<file path="src/rtl/gate_sweep_pkg.sv">
// Shared types and sizing helpers for the gate sweep sequencer.
package gate_sweep_pkg;

  typedef enum logic [1:0] {
    IDLE   = 2'd0,
    SETTLE = 2'd1,
    DONE   = 2'd2
  } state_e;

  // Number of input vectors for an n-input gate.
  function automatic int n_vec(input int n);
    return 2 ** n;
  endfunction

  // Width of the settle counter; it only has to reach settle-1, but never narrower than 1 bit.
  function automatic int cnt_w(input int settle);
    return (settle <= 1) ? 1 : $clog2(settle);
  endfunction

endpackage

</file>
<file path="src/rtl/first_mismatch_enc.sv">
// Lowest-set-bit priority encoder over a mismatch vector.
module first_mismatch_enc #(
  parameter int W  = 4,
  parameter int IW = 2
) (
  input  logic [W-1:0]  diff_i,
  output logic          any_mismatch_o,
  output logic [IW-1:0] idx_o
);

  // Scan from the top down so the lowest mismatching position is the one left in idx_o.
  always_comb begin
    // NOTE: every output gets a default before any conditional write, so no latch is inferred.
    any_mismatch_o = |diff_i;
    idx_o          = '0;
    for (int i = W - 1; i >= 0; i--) begin
      if (diff_i[i]) idx_o = IW'(i);
    end
  end

endmodule

</file>
<file path="src/rtl/gate_sweep_ctrl.sv">
// Sweeps an N_IN-input gate through all vectors, captures its truth table and
// compares it with an expected table latched when the sweep starts.
module gate_sweep_ctrl
  import gate_sweep_pkg::*;
#(
  parameter int N_IN       = 2,
  parameter int SETTLE_CYC = 2
) (
  input  logic                  clk,
  input  logic                  reset,
  input  logic                  start,
  input  logic                  abort,
  input  logic [2**N_IN-1:0]    expected,
  output logic [N_IN-1:0]       gate_in,
  input  logic                  gate_out,
  output logic                  busy,
  output logic                  done,
  output logic [2**N_IN-1:0]    truth_table,
  output logic                  pass,
  output logic [N_IN-1:0]       fail_idx
);

  localparam int NV = n_vec(N_IN);
  localparam int CW = cnt_w(SETTLE_CYC);
  localparam logic [N_IN-1:0] LAST_VEC = N_IN'(NV - 1);
  localparam logic [CW-1:0]   CNT_LAST = CW'(SETTLE_CYC - 1);

  state_e            state_q, state_d;
  logic [N_IN-1:0]   vec_q, vec_d;
  logic [CW-1:0]     cnt_q, cnt_d;
  logic [NV-1:0]     table_q, table_d;
  logic [NV-1:0]     exp_q, exp_d;
  logic              pass_q, pass_d;
  logic [N_IN-1:0]   fidx_q, fidx_d;

  logic              go;
  logic              sample;
  logic [NV-1:0]     table_sampled;
  logic              any_mm;
  logic [N_IN-1:0]   mm_idx;

  // An abort in the same cycle as start keeps the block idle; an abort in SETTLE suppresses the sample.
  assign go     = (state_q == IDLE) && start && !abort;
  assign sample = (state_q == SETTLE) && !abort && (cnt_q == CNT_LAST);

  // Table as it will look after this cycle's sample, so the final verdict includes the last vector.
  always_comb begin
    table_sampled         = table_q;
    table_sampled[vec_q]  = gate_out;
  end

  first_mismatch_enc #(
    .W  (NV),
    .IW (N_IN)
  ) u_enc (
    .diff_i         (table_sampled ^ exp_q),
    .any_mismatch_o (any_mm),
    .idx_o          (mm_idx)
  );

  // State register.
  always_ff @(posedge clk or posedge reset) begin
    // NOTE: sequential state uses non-blocking assignments so every register samples pre-edge values.
    if (reset) state_q <= IDLE;
    else       state_q <= state_d;
  end

  // Next-state logic.
  always_comb begin
    state_d = state_q;
    unique case (state_q)
      IDLE:    if (go) state_d = SETTLE;
      SETTLE:  if (abort) state_d = IDLE;
               else if (sample && (vec_q == LAST_VEC)) state_d = DONE;
      DONE:    state_d = IDLE;
      default: state_d = IDLE;
    endcase
  end

  // Output decode: busy only while settling, done for the single DONE cycle.
  always_comb begin
    busy = (state_q == SETTLE);
    done = (state_q == DONE);
  end

  // Datapath next-state: vector/settle counters, capture, and verdict on the last sample.
  always_comb begin
    vec_d   = vec_q;
    cnt_d   = cnt_q;
    table_d = table_q;
    exp_d   = exp_q;
    pass_d  = pass_q;
    fidx_d  = fidx_q;
    if (go) begin
      exp_d   = expected;
      vec_d   = '0;
      cnt_d   = '0;
      table_d = '0;
    end else if (state_q == SETTLE) begin
      if (abort) begin
        vec_d = '0;
        cnt_d = '0;
      end else if (sample) begin
        table_d = table_sampled;
        cnt_d   = '0;
        if (vec_q != LAST_VEC) begin
          vec_d = vec_q + 1'b1;
        end else begin
          pass_d = ~any_mm;
          fidx_d = mm_idx;
        end
      end else begin
        cnt_d = cnt_q + 1'b1;
      end
    end
  end

  // Datapath registers.
  always_ff @(posedge clk or posedge reset) begin
    if (reset) begin
      vec_q   <= '0;
      cnt_q   <= '0;
      table_q <= '0;
      exp_q   <= '0;
      pass_q  <= 1'b0;
      fidx_q  <= '0;
    end else begin
      vec_q   <= vec_d;
      cnt_q   <= cnt_d;
      table_q <= table_d;
      exp_q   <= exp_d;
      pass_q  <= pass_d;
      fidx_q  <= fidx_d;
    end
  end

  assign gate_in     = vec_q;
  assign truth_table = table_q;
  assign pass        = pass_q;
  assign fail_idx    = fidx_q;

endmodule
</file>
<file path="config.mk">
export PLATFORM = ihp-sg13g2
export DESIGN_NAME = gate_sweep_ctrl
export DESIGN_NICKNAME = d
export VERILOG_FILES = /design/src/rtl/gate_sweep_pkg.sv /design/src/rtl/first_mismatch_enc.sv /design/src/rtl/gate_sweep_ctrl.sv
export SDC_FILE = /design/constraint.sdc
export NUM_CORES = 1
export LEC_CHECK = 0
export BUFFER_PORTS_ARGS = -buffer_cell sg13g2_buf_2
export CAP_MARGIN = 20
export CORE_UTILIZATION = 40
export CTS_CLUSTER_DIAMETER = 120
export DETAILED_ROUTE_END_ITERATION = 10
export MAX_ROUTING_LAYER = Metal4
export PLACE_DENSITY_LB_ADDON = 0.12
export SYNTH_ARGS = -nofsm -noshare
export SYNTH_HDL_FRONTEND = slang
export SYNTH_SLANG_ARGS = --single-unit
export TNS_END_PERCENT = 30
</file>
<file path="constraint.sdc">
create_clock -name clk -period 2.3 [get_ports clk]
set_input_delay 0.46 -clock clk [delete_from_list [all_inputs] [get_ports clk]]
set_output_delay 0.46 -clock clk [all_outputs]
set_load 0.005 [all_outputs]
</file>
Yosys cells after proc, flatten, opt, wreduce, memory -nomap -nowiden
Index checks and enable logic that the tools add are counted.
Widths: inputs -> output; s select.
- logic and storage cells: 64
- input port bits: 9
- register bits after elaboration: 16
- output and inout bits: 11
- order comparisons: 2
- reduce and logical (&&, ||, !) cells: 17
- equality and inequality tests: 7
- multiplexer cells: 24
- bitwise logic cells: 5
- add/sub/neg operators: 2
- operators with widths (cell ; number):
    $mux 2 ; 12
    $mux 4 ; 4
    $logic_and 1x1->1 ; 6
    $reduce_and 3->1 ; 2
    $reduce_bool 3->1 ; 2
    $mux 1 ; 5
    $reduce_and 5->1 ; 1
    $bwmux 4 ; 1
    $eq 2x2->1 const B ; 2
    $ne 2x2->1 const B ; 2
    $not 1->1 ; 4
    $pmux 2 s2 ; 1
    $reduce_bool 2->1 ; 2
    $reduce_or 4->1 ; 1
    $xor 4x4->4 ; 1
    $lt 2x3->1 const B ; 1
    $ne 3x2->1 const B ; 1
    $add 2x1->2 const B ; 1
    $demux 1 s2 ; 1
    $eq 2x1->1 const B ; 1
    $ge 2x1->1 const B ; 1
    $logic_not 2->1 ; 1
    $ne 2x1->1 const B ; 1
    $reduce_and 2->1 ; 1
    2 further kinds ; 2

Longest topological paths before layout
Gate-level depths: netlist of run 1.
- depth in word-level cells: 10
- gate-level depth with buffers: 6
- depth with buffers taken out: 6

Cells and area by module
A second synthesis of run 1 with hierarchy kept.
- cell total of the unflattened synthesis: 93
- area, all modules: 1669.2 um^2
- by module, submodules not included (module ; sequential area each (um^2) ; area each (um^2) ; instances ; cells an instance):
    gate_sweep_ctrl ; 783.8 ; 1607.5 ; 1 ; 87
    first_mismatch_enc ; 0.0 ; 61.7 ; 1 ; 6

Least setup slack after synthesis of run 1
OpenSTA, ideal clock, no wires.
- kind: in2reg
- start point: in abort
- end point: reg table_q[3] (netlist: truth_table[3])
- path slack: 1.172 ns
- library setup time: 0.117 ns
- required time: 2.183 ns
- arrival: 1.011 ns
- stages: 4
- buffers on the path: 0
- cell sequence: nor2_2 > nand4_1 > mux2_1 > and2_1
- cells in the longest elaborated chain, start to end: 5
- elaborated cells between the ends (all ways): 9
- classes of those cells: 1 x eq/ne; 1 x mux; 7 x reduce/logical
- ends and longest elaborated chain (element ; RTL line ; source):
    start: declaration ; gate_sweep_ctrl.sv:12 ; input logic abort,
    $logic_not 1->1 ; gate_sweep_ctrl.sv:43, gate_sweep_ctrl.sv:44 ;
    $logic_and 1x1->1 (2 in series) ; gate_sweep_ctrl.sv:44 ; assign sample = (state_q == SETTLE) && !abort && (cnt_q == CNT_LAST);
    $reduce_bool 2->1 (no line) ; - ;
    $reduce_and 3->1 (no line) ; - ;
    end signal: assignment ; gate_sweep_ctrl.sv:130 ; table_q <= table_d;
    end: declaration ; gate_sweep_ctrl.sv:31 ; logic [NV-1:0] table_q, table_d;
Several ways; a longest one is shown, not always the timed one.
A chain may end at the register's enable or synchronous reset.

Final worst setup path of run 1
- start point: reg vec_q[1] (netlist: gate_in[1])
- end point: reg pass_q (netlist: pass)
- cells in the longest elaborated chain, start to end: 8
- elaborated cells between the ends (all ways): 12
- classes of those cells: 2 x order compare; 1 x eq/ne; 3 x mux; 3 x bitwise; 3 x reduce/logical
- ends and longest elaborated chain (element ; RTL line ; source):
    start: declaration ; gate_sweep_ctrl.sv:29 ; logic [N_IN-1:0] vec_q, vec_d;
    start signal: assignment ; gate_sweep_ctrl.sv:128 ; vec_q <= vec_d;
    $lt 2x3->1 (not written as such) / $ge 2x1->1 (equally long branches) ; gate_sweep_ctrl.sv:49 ; table_sampled[vec_q] = gate_out;
    $logic_and 1x1->1 (not written as such) ; gate_sweep_ctrl.sv:49 ;
    $mux 1 (not written as such) ; gate_sweep_ctrl.sv:49 ;
    $demux 1 s2 ; gate_sweep_ctrl.sv:49 ;
    $bwmux 4 ; gate_sweep_ctrl.sv:49 ;
    $xor 4x4->4 ; gate_sweep_ctrl.sv:56 ; .diff_i (table_sampled ^ exp_q),
    $reduce_or 4->1 ; first_mismatch_enc.sv:14 ; any_mismatch_o = |diff_i;
    $not 1->1 ; gate_sweep_ctrl.sv:109 ; pass_d = ~any_mm;
    end signal: assignment ; gate_sweep_ctrl.sv:132 ; pass_q <= pass_d;
    end: declaration ; gate_sweep_ctrl.sv:33 ; logic pass_q, pass_d;
Several ways; a longest one is shown, not always the timed one.

==> results of run 1 <==
-- synthesized netlist by cell type --
cell type  instances  area, um^2
dfrbpq_1          16       783.8
mux2_1            14       254.0
and2_1             5       45.36
nand2_1            5       36.29
a21oi_1            4       36.29
o21ai_1            4       36.29
xor2_1             4       58.06
inv_1              3       16.33
nor2_1             3       21.77
nor2b_1            3       27.22
buf_4              2       29.03
inv_2              2       14.52
nand2b_1           2       18.14
nand3_1            2       18.14
nor3_1             2       18.14
or2_1              2       18.14
xnor2_1            2       29.03
a221oi_1           1       14.52
buf_1              1       7.258
nand2b_2           1       14.52
nand3b_1           1       12.70
nand4_1            1       10.89
nor2_2             1       10.89
nor4_1             1       10.89
-- per-stage QoR --
step	hold WS [ns]	area [um^2]	power, mW
3_5_place_dp	0.2938	1715	0.4987
2_1_floorplan	0.2698	1542	0.4752
4_1_cts	0.3074	1760	0.5984
6_report	0.2993	1760	0.5943
3_3_place_gp	0.2715	1715	0.4968
5_1_grt	0.3169	1760	0.6200
-- routing by layer --
layer	GRT usage	up-vias
Metal2	0.1015	278
Metal4	0	0
Metal3	0.07650	6
Metal5	-	-
Metal1	-	342
-- power breakdown --
| group | switching (mW) | internal (mW) |
|---|---|---|
| Clock | 0.0589 | 0.0429 |
| Combinational | 0.0351 | 0.0412 |
| Sequential | 0.0143 | 0.402 |
-- critical path, delay by kind of cell, from the launching register on --
kind | cells | cell delay [ns]
multiplexers | 2 | 0.33
AND/OR/NAND/NOR | 2 | 0.28
buffers and inverters | 1 | 0.15
XOR/XNOR | 1 | 0.13
flip-flops | 1 | 0.23
-- sequential cells by signal, summed over array words and instances (netlist names) --
register	cells
gate_in	2
state_q	2
truth_table	4
cnt_q	1
pass	1
exp_q	4
fail_idx	2
-- worst paths after layout --
kind	end	slack, ns	depth (start not counted)	from
worst max-delay path	pass	1.06	6	gate_in[1]
worst min-delay path	fail_idx[0]	0.30	2	fail_idx[0]
worst max register to register	pass	1.06	6	gate_in[1]
worst min register to register	fail_idx[0]	0.30	2	fail_idx[0]
max in group asynchronous	pass	1.52	3	reset
min in group asynchronous	exp_q[3]	0.50	2	reset
-- layout make-up --
class	instances	area [um^2]	area share
clock buffer	5	45.36	0.02577
inverter	5	30.84	0.01753
multi-input combinational	58	691.3	0.3928
sequential	16	783.8	0.4454
timing repair buffer	24	208.7	0.1186
-- cell families (layout without fill, tap and decap cells) --
family | Yosys count | in the layout | synth area share
multiplexers | 14 | 14 | 0.1647
flip-flops | 16 | 16 | 0.5082
AO/OA/AOI/OAI | 9 | 9 | 0.05647
AND/OR/NAND/NOR | 29 | 29 | 0.1706
XOR/XNOR | 6 | 6 | 0.05647
buffers and inverters | 8 | 34 | 0.04353
==> summary.txt, run 1 <==
Slew HR - 0.8712
initial core utilization - 0.4150
initial antenna violation count - 0
mean post-synth cell area - 18.81 um^2
post-CTS setup buffers - 0
Worst Tran Pin Value - 0.3230 ns
clk slew on worst S/H paths - 0.05 ns
Cells after Synth - 82
first-pass GRT wire length - 4.291 mm
Syn Nets - 91
power density over the cells - 337.7 nW/um^2
max-fanout violation count - 0
fraction of layout instances using a drive strength above 1 - 0.2593
DRT antenna net count - 0
Max Used Layer - Metal4
tap cells - 0
total number of H-tree levels - 2
Root Buffer Master - buf_2
IO Pins - 20
CP Max Fanout - 6
Row Count - 16
overall global routing resource usage - 0.06116
filler cell count - 224
Setup Skew - 0.006762 ns
worst vdd ir - 3.713 mV
Final WS setup - 1.060 ns
outcome - finished clean
vias in the first global route - 701
kind of critical path - reg -> reg
Yosys reg bits - 16
CTS tree - built
Ys Warns - 1
IO Port Bufs - 19
Slowest-stage cell, CP - dfrbpq_1
drt drc - 0
Worst path most repeated cell - mux2_1
Sum Neg Setup Slack - 0 ns
setup slack after placement - 0.8426 ns
Arr. time, crit path - 1.31 ns
placed insts - 103
Startpoint Class - flip-flop
Die Span Y - 97.10 um
routed length per instance - 24.20 um
CTS resizes - 0
TritonRoute pass-1 iters - 4
routed wl Metal4 - 20 um
Hold Buf Count CTS - 0
most frequent cells in the layout - 24 x buf_2, 16 x dfrbpq_1, 14 x mux2_1
Die X - 97.10 um
net count reported at finish - 119
gr ovfl total - 0
Final Hold Fails - 0
Syn-to-layout area delta - 14.12%
Initial DRC Count - 41
Via density - 5.796
CTS sink count - 16
setup violators final - 0
CP Capture Type - flip-flop
Synth Cell Area - 1542 um^2
Tmin final - 1.240 ns
via count - 626
Max clock buf depth - 2
Max stage delay on crit path - 0.23 ns
WL Metal3 - 1.267 mm
Final GP Congestion - 0.5612
Cell Chain, Critical Path - buf_1, nand2b_1, mux2_1, xor2_1, nor4_1, mux2_1
sequential share of the synthesized area - 0.5082
die area - 9427 um^2
Lkg Pwr - 129.6 nW
CTS buffer count - 5
Final HPWL DP - 2.086 mm
post-synth cell types - 24
Max-cap violations - 0
Core Box Area - 3716 um^2
WP data required - 2.37 ns
Slew Limit Fails - 0
Hold Crit Class - reg -> reg
largest net degree at the start of global routing - 9
Skew-Pair Late Insertion Delay - 0.18 ns
RSZ-0062 raised after global routing - no
Highest Clock Rate - 806.7 MHz
period utilization - 0.5390
# diodes - 0
Metal2 wire length - 1.326 mm
drt total wl - 2.614 mm
Final Non-Filler Cells - 108
fin util - 0.4736
commonest non-fill, non-tap cell in the layout - buf_2
Note: power is estimated with default switching activity, not from simulation.
==> run 2: changes to the inputs <==
- ABC_AREA: not set -> 1
- clock period: 2.3 -> 1.2 ns (I/O delays scaled with it)
==> run 2 against run 1 <==
Core utilization is 0.23 points higher. Final cell count is 29% higher. Fmax is 24% higher. Synthesized cell count is 38% higher. Clock power is 92% higher. Clock skew is 0.0023 ns lower. Die area is 1.2% higher. Total power is 110% higher.
==> summary.txt, run 2 <==
Max clock buf depth - 2 (unchanged)
Lkg Pwr - 130.6 nW (was 129.6 nW)
routed wl Metal4 - 156 um (was 20 um)
post-CTS setup buffers - 0 (unchanged)
outcome - finished clean (unchanged)
sequential share of the synthesized area - 0.4988 (was 0.5082)
Slew Limit Fails - 0 (unchanged)
die area - 9540 um^2 (was 9427 um^2)
Slew HR - 0.9096 (was 0.8712)
filler cell count - 236 (was 224)
Synth Cell Area - 1571 um^2 (was 1542 um^2)
kind of critical path - reg -> reg (unchanged)
Highest Clock Rate - 996.8 MHz (was 806.7 MHz)
Yosys top cell area share - 0.4988 (was 0.5082)
Max-cap violations - 0 (unchanged)
top cells by area, synth - dfrbpq_1 50%, nand2_1 17%, nand3_1 6.9%, inv_1 5.5%, o21ai_1 5.2% (was dfrbpq_1 51%, mux2_1 16%, xor2_1 3.8%, and2_1 2.9%, a21oi_1 2.4%)
Syn-to-layout area delta - 14.32% (was 14.12%)
WL Metal3 - 1.251 mm (was 1.267 mm)
drt drc - 0 (unchanged)
Syn Nets - 122 (was 91)
CTS resizes - 0 (unchanged)
busiest layer in global routing - Metal2 (unchanged)
setup violators final - 0 (unchanged)
register area - 783.8 um^2 (unchanged)
Startpoint Class - flip-flop (unchanged)
power density over the cells - 696.9 nW/um^2 (was 337.7 nW/um^2)
Multi-input gate area - 675.0 um^2 (was 691.3 um^2)
routed length per instance - 19.78 um (was 24.20 um)
Worst Tran Pin Value - 0.2266 ns (was 0.3230 ns)
period utilization - 0.8360 (was 0.5390)
IO Port Bufs - 19 (unchanged)
Metal2 wire length - 1.341 mm (was 1.326 mm)
Die Span Y - 97.68 um (was 97.10 um)
fraction of layout instances using a drive strength above 1 - 0.2158 (was 0.2593)
initial antenna violation count - 0 (unchanged)
overall global routing resource usage - 0.06587 (was 0.06116)
Root Buffer Master - buf_2 (unchanged)
Hold Crit Class - in -> reg (was reg -> reg)
largest net degree at the start of global routing - 9 (unchanged)
total number of H-tree levels - 2 (unchanged)
Setup Skew - 0.004426 ns (was 0.006762 ns)
vias in the first global route - 757 (was 701)
CTS tree - built (unchanged)
GR Util Metal3 - 0.07734 (was 0.07650)
initial core utilization - 0.4163 (was 0.4150)
Top delay family on crit path - simple AND/OR/NAND/NOR gates (was multiplexers)
TritonRoute pass-1 iters - 4 (unchanged)
Metal2 usage - 0.1163 (was 0.1015)
Final GP Congestion - 0.5791 (was 0.5612)
CP Max Fanout - 8 (was 6)
Yosys reg bits - 16 (unchanged)
commonest non-fill, non-tap cell in the layout - nand2_1 (was buf_2)
top-count cell post-synth - nand2_1 (was dfrbpq_1)
Die X - 97.68 um (was 97.10 um)
Cell Chain, Critical Path - inv_1, nand2_1, nand2_1, nand3_1, nand3_1, nor2b_2, nand2_1, nand2_1 (was buf_1, nand2b_1, mux2_1, xor2_1, nor4_1, mux2_1)
RSZ-0062 raised after global routing - no (unchanged)
Initial DRC Count - 52 (was 41)
# diodes - 0 (unchanged)
top cell type by total area after synthesis - dfrbpq_1 (unchanged)
Via density - 5.223 (was 5.796)
tap cells - 0 (unchanged)
Final Hold Fails - 0 (unchanged)
Skew-Pair Late Insertion Delay - 0.18 ns (about the same)
Core Box Area - 3774 um^2 (was 3716 um^2)
Row Count - 16 (unchanged)
CP Capture Type - flip-flop (unchanged)
Final Non-Filler Cells - 139 (was 108)
via count - 726 (was 626)
IO Pins - 20 (unchanged)
drt total wl - 2.749 mm (was 2.614 mm)
placed insts - 134 (was 103)
CTS buffer count - 5 (unchanged)
post-synth cell types - 18 (was 24)
CTS sink count - 16 (unchanged)
worst vdd ir - 4.778 mV (was 3.713 mV)
mean post-synth cell area - 13.91 um^2 (was 18.81 um^2)
setup slack after placement - 0.1232 ns (was 0.8426 ns)
Post-synth top cells - 36 x nand2_1, 16 x dfrbpq_1, 16 x inv_1 (was 16 x dfrbpq_1, 14 x mux2_1, 5 x and2_1, 5 x nand2_1)
Metal4 Use GR - 0 (unchanged)
net count reported at finish - 150 (was 119)
most frequent cells in the layout - 36 x nand2_1, 24 x buf_2, 16 x inv_1, 16 x dfrbpq_1, 12 x nand3_1 (was 24 x buf_2, 16 x dfrbpq_1, 14 x mux2_1)
Final HPWL DP - 2.236 mm (was 2.086 mm)
Hold Buf Count CTS - 0 (unchanged)
CP bufs+invs - 1 (unchanged)
DRT antenna net count - 0 (unchanged)
Primary FF master, synth - dfrbpq_1 (unchanged)
Tmin final - 1.003 ns (was 1.240 ns)
Worst path most repeated cell - nand2_1 (was mux2_1)
Sum Neg Setup Slack - 0 ns (unchanged)
Ys Warns - 1 (unchanged)
gr ovfl total - 0 (unchanged)
first-pass GRT wire length - 4.579 mm (was 4.291 mm)
Final WS setup - 0.1968 ns (was 1.060 ns)
max-fanout violation count - 0 (unchanged)
clk slew on worst S/H paths - 0.05 ns (about the same)
Slowest-stage cell, CP - dfrbpq_1 (unchanged)
Cells after Synth - 113 (was 82)
Arr. time, crit path - 1.07 ns (was 1.31 ns)
Max stage delay on crit path - 0.27 ns (was 0.23 ns)
WP data required - 1.27 ns (was 2.37 ns)
==> run 2: worst paths after layout <==
path                        startpoint           to  slack, ns  cells after the start
max                         gate_in[0]  fail_idx[1]       0.20                      8
min                        expected[2]     exp_q[2]       0.23                      3
max reg2reg                 gate_in[0]  fail_idx[1]       0.20                      8
min reg2reg                       pass         pass       0.30                      2
max in group asynchronous        reset   gate_in[1]       0.63                      3
min in group asynchronous        reset     exp_q[1]       0.27                      2
==> run 2: layout make-up <==
| type | instances | area share |
|---|---|---|
| sequential | 16 | 0.4364 |
| clock buffer | 5 | 0.02525 |
| timing repair buffer | 22 | 0.1081 |
| multi-input combinational | 79 | 0.3758 |
| inverter | 17 | 0.05455 |
==> run 2: cells by family (layout without fill, tap and decap cells) <==
| group | after synthesis | in the layout | share of synthesized area |
|---|---|---|---|
| AOI/OAI and AO/OA | 13 | 13 | 0.07506 |
| xor gates and xnor gates | 1 | 1 | 0.009238 |
| buffers and inverters | 18 | 44 | 0.07159 |
| DFF | 16 | 16 | 0.4988 |
| muxes | 1 | 1 | 0.01155 |
| and+or+nand+nor | 64 | 64 | 0.3337 |
==> run 2: worst register-to-register path, stage by stage, from the launching register on <==
cell	delay, ns
dfrbpq_1	0.27
inv_1	0.11
nand2_1	0.09
nand2_1	0.08
nand3_1	0.06
nand3_1	0.13
nor2b_2	0.08
nand2_1	0.06
nand2_1	0.03
==> run 2: metal layers <==
layer / vias up / share of wire
Metal4: 0 / 0.057
Metal5: - / 0
Metal3: 18 / 0.46
Metal2: 291 / 0.49
Metal1: 417 / -
==> run 2: through the flow <==
step / instance area, um^2 / power, mW / utilization / hold slack, ns
2_1_floorplan: 1571 / 0.9959 / - / 0.2788
3_3_place_gp: 1751 / 1.064 / 0.4639 / 0.2843
3_5_place_dp: 1751 / 1.069 / 0.4639 / 0.2871
4_1_cts: 1796 / 1.266 / 0.4760 / 0.2165
5_1_grt: 1796 / 1.325 / 0.4760 / 0.2049
6_report: 1796 / 1.252 / 0.4760 / 0.2260
==> run 2: where the power goes <==
group,total (mW),switching [mW],internal (mW)
Combinational,0.220,0.121,0.0984
Sequential,0.836,0.0362,0.800
Clock,0.196,0.113,0.0823
Total,1.25,0.271,0.981
